===== config.mk =====
export PLATFORM = asap7
export DESIGN_NAME = dcm_lock_monitor
export DESIGN_NICKNAME = d
export VERILOG_FILES = /design/src/rtl/dcm_lock_monitor.sv
export SDC_FILE = /design/constraint.sdc
export NUM_CORES = 1
export LEC_CHECK = 0
export ABC_AREA = 1
export BUFFER_PORTS_ARGS = -buffer_cell BUFx2_ASAP7_75t_R
export CAP_MARGIN = 20
export CORE_MARGIN = 2
export CORE_UTILIZATION = 66
export CORNER = BC
export DETAILED_ROUTE_END_ITERATION = 10
export HOLD_SLACK_MARGIN = 5.0
export PLACE_DENSITY = 0.95
export SYNTH_ARGS = -nofsm -noshare
export SYNTH_HDL_FRONTEND = slang
export SYNTH_SLANG_ARGS = --single-unit

===== constraint.sdc =====
# times in ps, capacitances in fF
create_clock -name clk -period 505 [get_ports clk]
set_input_delay 25.25 -clock clk [delete_from_list [all_inputs] [get_ports clk]]
set_output_delay 25.25 -clock clk [all_outputs]
set_load 2 [all_outputs]

===== src/rtl/dcm_lock_monitor.sv =====
// ---------------------------------------------------------------------------
// dcm_lock_monitor
//   Verifies a DCM/PLL generated clock against its reference. The module runs
//   on the generated clock (clk) and samples ref_clk as asynchronous data.
//   It counts clk cycles over a window of REF_PERIODS reference periods,
//   compares the count with EXPECTED = REF_PERIODS*CLKFX_MULTIPLY/CLKFX_DIVIDE
//   and raises its own lock flag after LOCK_COUNT consecutive good windows.
//
//   Optional build macro: DCM_LOCK_MONITOR_HYST_EN
//     defined   : lock drops only after two consecutive bad windows
//     undefined : any bad window drops lock
//   A reference timeout drops lock in both builds.
//
// Ports
//   clk        in   generated (monitored) clock, sole clock
//   rst        in   asynchronous active-high reset
//   enable     in   0 = idle, window/good/timeout counters cleared
//   ref_clk    in   reference clock, sampled as data
//   locked     out  ratio verified
//   meas_valid out  one-cycle pulse per completed window
//   meas_count out  clk cycles in the last window (held)
//   meas_error out  last window out of tolerance (held)
//   err_count  out  bad windows + timeouts since reset, saturates at 255
// ---------------------------------------------------------------------------
module dcm_lock_monitor #(
    parameter int unsigned CLKFX_MULTIPLY = 4,
    parameter int unsigned CLKFX_DIVIDE   = 1,
    parameter int unsigned REF_PERIODS    = 64,
    parameter int unsigned TOLERANCE      = 2,
    parameter int unsigned LOCK_COUNT     = 4,
    parameter int unsigned TIMEOUT_CYC    = 1024,
    parameter int unsigned CNT_W          = 16
) (
    input  logic             clk,
    input  logic             rst,
    input  logic             enable,
    input  logic             ref_clk,
    output logic             locked,
    output logic             meas_valid,
    output logic [CNT_W-1:0] meas_count,
    output logic             meas_error,
    output logic [7:0]       err_count
);

    localparam int unsigned EXPECTED = REF_PERIODS * CLKFX_MULTIPLY / CLKFX_DIVIDE;
    localparam int unsigned RC_W     = $clog2(REF_PERIODS + 1);
    localparam int unsigned GC_W     = $clog2(LOCK_COUNT + 1);
    localparam int unsigned TO_W     = $clog2(TIMEOUT_CYC + 1);

    localparam logic [CNT_W-1:0] EXP_C   = CNT_W'(EXPECTED);
    localparam logic [CNT_W-1:0] TOL_C   = CNT_W'(TOLERANCE);
    localparam logic [RC_W-1:0]  RP_LAST = RC_W'(REF_PERIODS - 1);
    localparam logic [GC_W-1:0]  LC_C    = GC_W'(LOCK_COUNT);
    localparam logic [TO_W-1:0]  TO_LAST = TO_W'(TIMEOUT_CYC - 1);

    typedef enum logic [1:0] {
        ST_IDLE,
        ST_ARM,
        ST_MEASURE,
        ST_LOCKED
    } state_t;

    state_t           state_q;
    logic [2:0]       ref_sync_q;
    logic [CNT_W-1:0] win_cnt_q;
    logic [RC_W-1:0]  ref_cnt_q;
    logic [GC_W-1:0]  good_cnt_q;
    logic [TO_W-1:0]  to_cnt_q;
    logic             locked_q;
    logic             meas_valid_q;
    logic [CNT_W-1:0] meas_count_q;
    logic             meas_error_q;
    logic [7:0]       err_cnt_q;
`ifdef DCM_LOCK_MONITOR_HYST_EN
    logic             bad_streak_q;
`endif

    logic             ref_rise;
    logic [CNT_W-1:0] win_cnt_d;
    logic [GC_W-1:0]  good_cnt_d;
    logic [7:0]       err_cnt_d;
    logic [CNT_W-1:0] win_diff;
    logic             win_bad;
    logic             timeout;

    // ref_sync_q[1:0] is the synchronizer, [2] the delayed copy for edge detect
    assign ref_rise = ref_sync_q[1] & ~ref_sync_q[2];
    assign timeout  = ~ref_rise && (to_cnt_q == TO_LAST);

    always_comb begin
        win_cnt_d  = (&win_cnt_q) ? win_cnt_q : win_cnt_q + 1'b1;
        good_cnt_d = (good_cnt_q == LC_C) ? good_cnt_q : good_cnt_q + 1'b1;
        err_cnt_d  = (&err_cnt_q) ? err_cnt_q : err_cnt_q + 8'd1;
        win_diff   = (win_cnt_q >= EXP_C) ? (win_cnt_q - EXP_C) : (EXP_C - win_cnt_q);
        // a saturated count is meaningless, so it is always bad
        win_bad    = (&win_cnt_q) || (win_diff > TOL_C);
    end

    always_ff @(posedge clk or posedge rst) begin
        if (rst) begin
            state_q      <= ST_IDLE;
            ref_sync_q   <= '0;
            win_cnt_q    <= '0;
            ref_cnt_q    <= '0;
            good_cnt_q   <= '0;
            to_cnt_q     <= '0;
            locked_q     <= 1'b0;
            meas_valid_q <= 1'b0;
            meas_count_q <= '0;
            meas_error_q <= 1'b0;
            err_cnt_q    <= '0;
`ifdef DCM_LOCK_MONITOR_HYST_EN
            bad_streak_q <= 1'b0;
`endif
        end else begin
            ref_sync_q   <= {ref_sync_q[1:0], ref_clk};
            meas_valid_q <= 1'b0;

            if (!enable) begin
                // enable low overrides everything, including a window close
                state_q    <= ST_IDLE;
                locked_q   <= 1'b0;
                win_cnt_q  <= '0;
                ref_cnt_q  <= '0;
                good_cnt_q <= '0;
                to_cnt_q   <= '0;
`ifdef DCM_LOCK_MONITOR_HYST_EN
                bad_streak_q <= 1'b0;
`endif
            end else begin
                case (state_q)
                    ST_IDLE: begin
                        state_q <= ST_ARM;
                    end

                    ST_ARM: begin
                        if (ref_rise) begin
                            state_q   <= ST_MEASURE;
                            win_cnt_q <= {{(CNT_W-1){1'b0}}, 1'b1};
                            ref_cnt_q <= '0;
                            to_cnt_q  <= '0;
                        end else if (timeout) begin
                            err_cnt_q <= err_cnt_d;
                            to_cnt_q  <= '0;
                        end else begin
                            to_cnt_q <= to_cnt_q + 1'b1;
                        end
                    end

                    ST_MEASURE, ST_LOCKED: begin
                        if (ref_rise) begin
                            to_cnt_q <= '0;
                            if (ref_cnt_q == RP_LAST) begin
                                // closing edge also opens the next window
                                meas_valid_q <= 1'b1;
                                meas_count_q <= win_cnt_q;
                                meas_error_q <= win_bad;
                                win_cnt_q    <= {{(CNT_W-1){1'b0}}, 1'b1};
                                ref_cnt_q    <= '0;
                                if (win_bad) begin
                                    err_cnt_q <= err_cnt_d;
`ifdef DCM_LOCK_MONITOR_HYST_EN
                                    if (state_q == ST_LOCKED && !bad_streak_q) begin
                                        bad_streak_q <= 1'b1;
                                    end else begin
                                        bad_streak_q <= 1'b0;
                                        good_cnt_q   <= '0;
                                        state_q      <= ST_MEASURE;
                                        locked_q     <= 1'b0;
                                    end
`else
                                    good_cnt_q <= '0;
                                    state_q    <= ST_MEASURE;
                                    locked_q   <= 1'b0;
`endif
                                end else begin
                                    good_cnt_q <= good_cnt_d;
`ifdef DCM_LOCK_MONITOR_HYST_EN
                                    bad_streak_q <= 1'b0;
`endif
                                    if (good_cnt_d == LC_C) begin
                                        state_q  <= ST_LOCKED;
                                        locked_q <= 1'b1;
                                    end
                                end
                            end else begin
                                ref_cnt_q <= ref_cnt_q + 1'b1;
                                win_cnt_q <= win_cnt_d;
                            end
                        end else if (timeout) begin
                            state_q    <= ST_ARM;
                            locked_q   <= 1'b0;
                            good_cnt_q <= '0;
                            err_cnt_q  <= err_cnt_d;
                            to_cnt_q   <= '0;
                            win_cnt_q  <= '0;
                            ref_cnt_q  <= '0;
`ifdef DCM_LOCK_MONITOR_HYST_EN
                            bad_streak_q <= 1'b0;
`endif
                        end else begin
                            to_cnt_q  <= to_cnt_q + 1'b1;
                            win_cnt_q <= win_cnt_d;
                        end
                    end

                    default: state_q <= ST_IDLE;
                endcase
            end
        end
    end

    assign locked     = locked_q;
    assign meas_valid = meas_valid_q;
    assign meas_count = meas_count_q;
    assign meas_error = meas_error_q;
    assign err_count  = err_cnt_q;

endmodule


==> run summary, run 1 <==
Clk pwr share: 23.5%
Ys flop type: DFFASRHQNx1
DR WL/cell: 1.80 um
Placed cell count: 646
Synth cell types: 33
CTS max path bufs: 2
Async S/R FF share, synth: 100%
WS Path Type: register to register
Clock Sinks: 69
Final RePlAce weighted congestion: 0.611
Overall Global Routing Usage: 7.63%
Worst vdd ir: 2.65 mV
Root buffer cell: BUFx2
Residual DRC: 0
Fin crit period: 317 ps
Seq/Total Area, Yosys: 41.1%
Post-Route Skew: 4.99 ps
Synth warn: 1
Crit path max fanout: 11
Buffers and inverters on the worst path: 0
Layout filler cell count: 412
Share of post-route cells with drive strength above 1: 17.2%
RSZ-0062 raised after global routing: false
CP cell instances: NAND2x2, NOR2x2, NAND2x2, OAI21x1, NAND2x1, NOR2x1, NAND2x2, NOR2x2, AOI21x1, NAND2x1, NAND2x1, OAI21x1
Final net count: 594
Chip width: 13.8 um
Placed Instance Area: 69.7 um^2
Top-area cell type share of the netlist area: 41.1%
CTS tree: built
CTS clk-pin slew, worst paths: 25 ps
Cell Rows: 35
Finished Layout Cells: 664
Worst Hold Class: input port to register
Startpoint Class: register
CTS buffer count: 9
Leakage power: 35.0 nW
Max-cap viol count: 0
Detail Route Antenna Nets: 0
Syn Area/Cell: 0.130 um^2
Largest area contributor in the netlist: DFFASRHQNx1
Status: finished, final reports clean
Vias: 4483
Syn Inst Count: 490
Worst-margin pin slew: 220 ps
Worst rel slew slack: 31.1%
Sw power: 259 uW
Final WL: 1.20 mm
IO Pins: 31
Antenna cells: 0
Arrival @ worst endpoint: 359 ps
Max incr delay on CP: 67 ps
Vias per cell: 6.75
DRT Pass-1 Iters: 4
Mapped cell area: 63.6 um^2
Number of global-route vias before repair: 4197
Max stage delay cell, worst path: DFFASRHQNx1
H-tree level count: 3
Worst skew pair latency: 48 ps
Period utilization: 62.7%
CP required: 547 ps
Seq pwr share: 33.2%
Most frequent cell after synthesis: INVx1
IO Port Bufs: 30
Layout area overhead: 12.3%
Pwr dens: 7800 mW/mm^2
1st-iter DRT viols: 96
Crit path max-delay family: simple AND/OR/NAND/NOR gates
Core Footprint: 91.9 um^2
Fin area: 71.4 um^2
Total power: 557 uW
Cell Int Power: 298 uW
Most area-consuming cells after synthesis: DFFASRHQNx1 41%, INVx1 7.1%, NAND2x1 6.2%
Final setup TNS: 0 ps
Min Hold Slack: 7.89 ps
GR Overflow Total: 0
Pins Over Slew Limit: 0
Starting density of the core: 69.2%
Die height: 13.8 um
Final setup vio count: 0
Combinational power share: 43.3%
Crit path capture type: register
Sw Share: 46.5%
First-pass GRT wire length: 1.96 mm
Peak Freq: 3.16 GHz
Hpwl dp: 931 um
Setup Fix Bufs, Post-CTS: 0
Flops & latches, synth: 69
Largest net degree at the start of global routing: 70
Synth cell count leaders: 103 x INVx1, 69 x DFFASRHQNx1, 45 x NAND2x1, 45 x NOR2x1, 42 x AO21x1
Final hold violation count: 0
Die area: 191 um^2
==> per-layer routing <==
metal / global-route usage (%) / up-vias / routed length, um
M7: 0 / - / 0
M5: 1.71 / 2 / 24
M2: 15.8 / 2425 / 380
M1: - / 1694 / -
M3: 17.1 / 321 / 656
M4: 2.22 / 41 / 132
M6: 0 / 0 / 3
==> power groups by stage <==
stage | combinational (mW) | sequential [mW] | clock (mW)
2_1_floorplan | 0.223 | 0.181 | 0
3_3_place_gp | 0.234 | 0.188 | 0
3_5_place_dp | 0.239 | 0.189 | 0
4_1_cts | 0.241 | 0.185 | 0.131
5_1_grt | 0.252 | 0.186 | 0.138
6_report | 0.241 | 0.185 | 0.131
==> path summary, 6_finish.rpt <==
kind / slack, ps / start / endpoint / cells after the start
min reg2reg: 29 / ref_sync_q[0]$_DFF_PP0_ / ref_sync_q[1]$_DFF_PP0_ / 1
min in group asynchronous: 27 / rst / err_count[2]$_DFFE_PP0P_ / 2
max: 188 / win_cnt_q[8]$_DFFE_PP0P_ / err_count[5]$_DFFE_PP0P_ / 12
min: 8 / enable / win_cnt_q[0]$_DFFE_PP0P_ / 4
max reg2reg: 188 / win_cnt_q[8]$_DFFE_PP0P_ / err_count[5]$_DFFE_PP0P_ / 12
max in group asynchronous: 435 / rst / win_cnt_q[1]$_DFFE_PP0P_ / 2
==> sequential cells by signal (all words and copies together), names as in the netlist <==
name        count
err_count       8
meas_error      1
ref_cnt_q       7
meas_count     16
ref_sync_q      3
win_cnt_q      16
locked          1
to_cnt_q       11
meas_valid      1
state_q         2
good_cnt_q      3
==> worst reg2reg max path: stages (launching register included) <==
cell,delay (ps)
DFFASRHQNx1,67
NAND2x2,23
NOR2x2,20
NAND2x2,28
OAI21x1,13
NAND2x1,13
NOR2x1,15
NAND2x2,16
NOR2x2,15
AOI21x1,42
NAND2x1,30
NAND2x1,19
OAI21x1,11
==> stage by stage <==
| step | util, % | worst slack [ps] |
|---|---|---|
| 5_1_grt | 77.7 | 180 |
| 3_3_place_gp | 75.9 | 203 |
| 3_5_place_dp | 75.9 | 194 |
| 6_report | 77.7 | 188 |
| 4_1_cts | 77.7 | 192 |
| 2_1_floorplan | - | 249 |
==> cell usage in the layout, fill, tap and decap left out, types with 3 or more instances in the layout <==
cell	n
NOR2x2	4
AO21x1	42
AOI21x1	20
OAI22x1	6
BUFx2	42
DFFASRHQNx1	69
NAND2x2	5
NOR3x1	6
NAND2x1	45
AND3x1	40
OR4x1	7
INVx1	102
NAND3x1	7
TIEHIx1	69
NOR2x1	45
AND2x2	16
AOI22x1	5
OA21x2	14
INVx3	3
OAI21x1	18
XOR2x2	6
AOI211x1	5
==> layout make-up <==
cell class / count / area [um^2] / area share (%)
well taps: 70 / 2.04 / 2.86
clock buffers: 12 / 1.24 / 1.74
flip-flops and latches: 69 / 26.2 / 36.6
repair buffers: 33 / 2.41 / 3.37
inverters: 104 / 4.58 / 6.41
clock inverters: 3 / 0.219 / 0.306
tie cells: 69 / 3.02 / 4.23
multi-input cells: 304 / 31.8 / 44.5
==> cells by family (layout without fill, tap and decap cells) <==
group	Yosys count	in the layout	synth area share (%)
simple gates	180	180	27.9
compound gates	116	116	20.0
buf+inv	116	152	8.85
flops	69	69	41.1
xor+xnor	8	8	2.04
other cells	1	69	0.0688
==> timing repair <==
item / CTS / global route
gates resized for setup: 0 / 0
hold buffers: 3 / 0
endpoints found under the hold margin: 1 / 0
Note: power is estimated with default switching activity, not from simulation.
==> run 2, diff against run 1 <==
ABC_AREA = 0   (was 1)
CORE_UTILIZATION = 55   (was 66)
PLACE_DENSITY = 0.88   (was 0.95)
clock period = 280 ps   (was 505 ps; I/O delays follow)
==> run 2 against run 1 <==
Effect of this change:
- global-route usage fell by 1.4 points
- synthesized cell count fell by 17%
- flip-flop and latch count did not move
- count of clock-buffer cells in the layout did not move
- design area fell by 8.0%
- worst hold slack improved by 3.3 ps
- sequential share of layout area rose by 3.2 points
==> run summary, run 2 <==
Commonest cells after routing, fill and taps aside: 69 x DFFASRHQNx1, 69 x TIEHIx1, 53 x INVx1
CTS clk-pin slew, worst paths: 27 ps
Cell Rows: 37
Finished Layout Cells: 594
Placed cell count: 571
Arrival @ worst endpoint: 295 ps
WL M2: 360 um
Worst skew pair latency: 46 ps
Worst Hold Class: input port to register
Flops & latches, synth: 69
CTS tree: built
Top-area cell type share of the netlist area: 46.1%
Crit path capture type: register
Layout area overhead: 15.9%
Share of post-route cells with drive strength above 1: 28.7%
Max-cap viol count: 0
DR WL/cell: 1.68 um
Clock Sinks: 69
Final net count: 519
1st-iter DRT viols: 116
Worst vdd ir: 6.35 mV
Root buffer cell: BUFx2
Seq/Total Area, Yosys: 46.1%
Core Footprint: 101 um^2
Die area: 200 um^2
Ys flop type: DFFASRHQNx1
Synth cell count leaders: 69 x DFFASRHQNx1, 54 x INVx1, 33 x NAND2x1, 28 x OA21x2, 28 x OR3x1
Mapped cell area: 56.7 um^2
Crit path max fanout: 10
Synth warn: 1
IO Port Bufs: 30
Vias per cell: 6.86
Largest net degree at the start of global routing: 70
Final RePlAce weighted congestion: 0.593
DRT Pass-1 Iters: 6
Die height: 14.2 um
Setup Fix Bufs, Post-CTS: 0
Min Hold Slack: 11.2 ps
Status: finished, final reports clean
Syn Area/Cell: 0.140 um^2
DR WL M3: 513 um
Pins Over Slew Limit: 0
GR Overflow Total: 0
H-tree level count: 3
M4 wire length: 101 um
IO Pins: 31
Leakage power: 33.7 nW
Final setup vio count: 0
Vias: 4075
Overall Global Routing Usage: 6.28%
Chip width: 14.2 um
RSZ-0062 raised after global routing: false
Detail Route Antenna Nets: 0
Final hold violation count: 0
Largest area contributor in the netlist: DFFASRHQNx1
Antenna cells: 0
Hpwl dp: 758 um
Syn Inst Count: 405
Worst-margin pin slew: 150 ps
Number of global-route vias before repair: 3665
First-pass GRT wire length: 1.69 mm
Final setup TNS: 0 ps
Residual DRC: 0
Final WL: 999 um
Most frequent cell after synthesis: DFFASRHQNx1
Startpoint Class: register
Most area-consuming cells after synthesis: DFFASRHQNx1 46%, NAND2x1 5.1%, OA21x2 5.0%
Worst rel slew slack: 53.0%
Period utilization: 93.5%
Pwr dens: 9230 mW/mm^2
Starting density of the core: 56.2%
Post-Route Skew: 4.32 ps
CTS max path bufs: 2
Async S/R FF share, synth: 100%
Fin crit period: 262 ps
CP required: 313 ps
CTS buffer count: 9
Peak Freq: 3.82 GHz
WS Path Type: register to register
Synth cell types: 34
==> run 2: through the flow <==
stage | power (mW) | instance area [um^2] | setup WS [ps] | util, %
after CTS | 0.607 | 65.7 | 20.6 | 65.1
after floorplan | 0.350 | 59.7 | 34.8 | -
after detailed placement | 0.364 | 63.6 | 25.2 | 63.1
after global placement | 0.362 | 63.6 | 27.4 | 63.1
after global routing | 0.627 | 65.7 | 12.0 | 65.2
final | 0.606 | 65.7 | 18.2 | 65.2
==> run 2: layer usage <==
metal	GRT usage (%)	vias up	part of all wire (%)
M3	12.8	291	51
M1	-	1525	-
M2	14.5	2229	36
M4	1.60	30	10
M6	0	0	0
M7	0	-	0
M5	1.74	0	2.2
==> run 2: critical path, stage by stage, from the launching register on <==
cell and delay [ps]:
DFFASRHQNx1 67, AND4x1 35, AND2x2 19, AO32x1 18
AND4x1 28, AND5x2 42, NOR3x1 24, AOI22x1 14
==> run 2: final timing paths <==
path	to	depth (start not counted)	slack (ps)	from
setup / recovery	err_count[3]$_DFFE_PP0P_	7	18	win_cnt_q[10]$_DFFE_PP0P_
hold / removal	ref_sync_q[0]$_DFF_PP0_	5	11	ref_clk
setup reg to reg	err_count[3]$_DFFE_PP0P_	7	18	win_cnt_q[10]$_DFFE_PP0P_
hold reg to reg	ref_sync_q[1]$_DFF_PP0_	1	32	ref_sync_q[0]$_DFF_PP0_
max in group asynchronous	to_cnt_q[3]$_DFFE_PP0P_	4	223	rst
min in group asynchronous	meas_count[6]$_DFFE_PP0P_	4	17	rst
==> run 2: cells by family (layout without fill, tap and decap cells) <==
family	count (synthesis)	after routing	synth area share, %
XOR/XNOR	10	10	2.90
flip-flops	69	69	46.1
other	1	69	0.0771
AO/OA/AOI/OAI	92	92	17.5
AND/OR/NAND/NOR	157	157	26.1
buffers and inverters	76	123	7.35
==> run 2: area by class of cell <==
type | count | area, um^2
fillers | 487 | 35.2
tie cells | 69 | 3.02
flip-flops and latches | 69 | 26.2
multi-input cells | 259 | 26.4
well taps | 74 | 2.16
clock buffers | 12 | 1.24
clock inverters | 4 | 0.350
inverters | 55 | 2.43
repair buffers | 52 | 4.01
==> run 2: where the power goes <==
part	leakage [nW]	internal [mW]	total, mW	switching [mW]
logic	25.3	0.0449	0.111	0.0660
clock network	1.19	0.108	0.247	0.138
registers	7.15	0.235	0.249	0.0139
==> run 2: repair_timing <==
| item | 4_1_cts | 5_1_grt |
|---|---|---|
| hold buffers | 6 | 1 |
| resized for setup | 0 | 0 |
| hold endpoints to repair | 4 | 3 |
==> run 3, diff against run 2 <==
--- a/config.mk
+++ b/config.mk
@@ -9,4 +9,5 @@
 export BUFFER_PORTS_ARGS = -buffer_cell BUFx2_ASAP7_75t_R
 export CAP_MARGIN = 20
+export CORE_ASPECT_RATIO = 0.7
 export CORE_MARGIN = 2
 export CORE_UTILIZATION = 55
==> constraint.sdc (replaced) <==
# times in ps, capacitances in fF
create_clock -name clk -period 280 [get_ports clk]
set_input_delay 56 -clock clk [delete_from_list [all_inputs] [get_ports clk]]
set_output_delay 56 -clock clk [all_outputs]
set_load 2 [all_outputs]
==> run 3 against run 2 <==
Effect of this change:
- sequential share of layout area grew 0.15 points
- power increased by 1.3%
- first-iteration DRC count increased by 2.6%
- clock power is 3% higher
- via count rose by 2.0%
- worst hold slack better by 6.0 ps
- final cell count shrank 2.7%
- utilization increased by 2.0 points
- largest cell class unchanged
- highest routed layer unchanged
==> run summary, run 3 (same netlist as run 2, synthesis figures left out) <==
Pwr dens: 9390 mW/mm^2
DR WL/cell: 1.81 um
H-tree level count: 3
Worst rel slew slack: 62.6%
Final hold violation count: 0
Share of post-route cells with drive strength above 1: 28.4%
First-pass GRT wire length: 1.75 mm
GR Overflow Total: 0
Min Hold Slack: 17.2 ps
Final net count: 517
Fin area: 65.5 um^2
Cell Rows: 30
CTS tree: built
DRT Pass-1 Iters: 4
Detail Route Antenna Nets: 0
Chip width: 16.1 um
Final RePlAce weighted congestion: 0.609
Worst-margin pin slew: 120 ps
Final setup TNS: 0 ps
Final WL: 1.05 mm
Worst Hold Class: input port to register
RSZ-0062 raised after global routing: false
Status: finished, final reports clean
Placed Instance Area: 63.6 um^2
Die area: 202 um^2
1st-iter DRT viols: 119
Max incr delay on CP: 66 ps
Clk pwr share: 41.4%
Startpoint Class: register
Cell Int Power: 387 uW
Layout area overhead: 15.4%
Residual DRC: 0
Setup Fix Bufs, Post-CTS: 0
Final setup vio count: 0
WS Path Type: register to register
Worst vdd ir: 2.94 mV
Crit path max fanout: 10
Buffers and inverters on the worst path: 0
CTS resizes: 0
Hpwl dp: 795 um
Crit path capture type: register
Combinational power share: 18.0%
Max-cap viol count: 0
CTS buffer count: 9
IO Port Bufs: 30
Leakage power: 33.9 nW
Largest net degree at the start of global routing: 36
Overall Global Routing Usage: 6.55%
CP cell instances: AND4x1, AND2x2, AO32x1, AND4x1, AND5x2, NOR3x1, AOI22x1
Max stage delay cell, worst path: DFFASRHQNx1
CTS Hold Bufs: 1
Post-Route Skew: 3.81 ps
Pins Over Slew Limit: 0
Starting density of the core: 58.2%
Root buffer cell: BUFx4
Sw Share: 37.1%
Crit path max-delay family: simple AND/OR/NAND/NOR gates
Die height: 12.5 um
CTS max path bufs: 2
Layout filler cell count: 457
Arrival @ worst endpoint: 296 ps
Commonest cells after routing, fill and taps aside: 69 x DFFASRHQNx1, 69 x TIEHIx1, 53 x INVx1
Period utilization: 93.7%
Fin crit period: 262 ps
Sw power: 228 uW
Number of global-route vias before repair: 3596
Seq pwr share: 40.6%
Vias per cell: 7.19
Antenna cells: 0
Core Footprint: 97.5 um^2
CTS clk-pin slew, worst paths: 18 ps
CP required: 314 ps
Vias: 4155
Clock Sinks: 69
Peak Freq: 3.81 GHz
IO Pins: 31
Most used cell, CP: AND4x1
Total power: 615 uW
Worst skew pair latency: 48 ps
==> run 3: worst paths after layout <==
check | startpoint | end | slack, ps | depth (start not counted)
max | win_cnt_q[10]$_DFFE_PP0P_ | err_count[3]$_DFFE_PP0P_ | 18 | 7
min | ref_clk | ref_sync_q[0]$_DFF_PP0_ | 17 | 2
max reg2reg | win_cnt_q[10]$_DFFE_PP0P_ | err_count[3]$_DFFE_PP0P_ | 18 | 7
min reg2reg | ref_sync_q[0]$_DFF_PP0_ | ref_sync_q[1]$_DFF_PP0_ | 32 | 1
max in group asynchronous | rst | win_cnt_q[7]$_DFFE_PP0P_ | 182 | 3
min in group asynchronous | rst | meas_error$_DFFE_PP0P_ | 30 | 2
==> run 3: layout make-up <==
cell class / count / area (um^2) / share of cell area, %
Clock buffer: 10 / 1.09 / 1.67
Clock inverter: 6 / 0.744 / 1.14
Inverter: 55 / 2.43 / 3.72
Multi-Input combinational cell: 259 / 26.4 / 40.3
Sequential cell: 69 / 26.2 / 39.9
Tap cell: 60 / 1.75 / 2.67
Tie cell: 69 / 3.02 / 4.61
Timing Repair Buffer: 50 / 3.92 / 5.99
==> run 3: power groups by stage <==
stage	clock (mW)	combinational, mW	sequential [mW]
global route	0.268	0.116	0.250
floorplan	0	0.0972	0.253
global placement	0	0.108	0.256
CTS	0.256	0.110	0.249
finish	0.254	0.111	0.249
detailed placement	0	0.109	0.256
==> run 3: stage by stage <==
step	cells	util [%]	worst slack, ps
final	578	67.1	17.5
after global routing	578	67.1	12.7
after CTS	578	67.1	20.5
after detailed placement	561	65.2	22.4
after global placement	561	65.2	28.1
after floorplan	473	-	34.8
==> run 3: layer usage <==
metal,track usage [%],up-vias,part of all wire [%],routed length (um)
M2,17.3,2267,40,423
M3,11.3,345,44,458
M4,2.19,23,14,149
M1,-,1520,-,-
M6,0,0,0,0
M5,1.27,0,1.4,15
M7,0,-,0,0
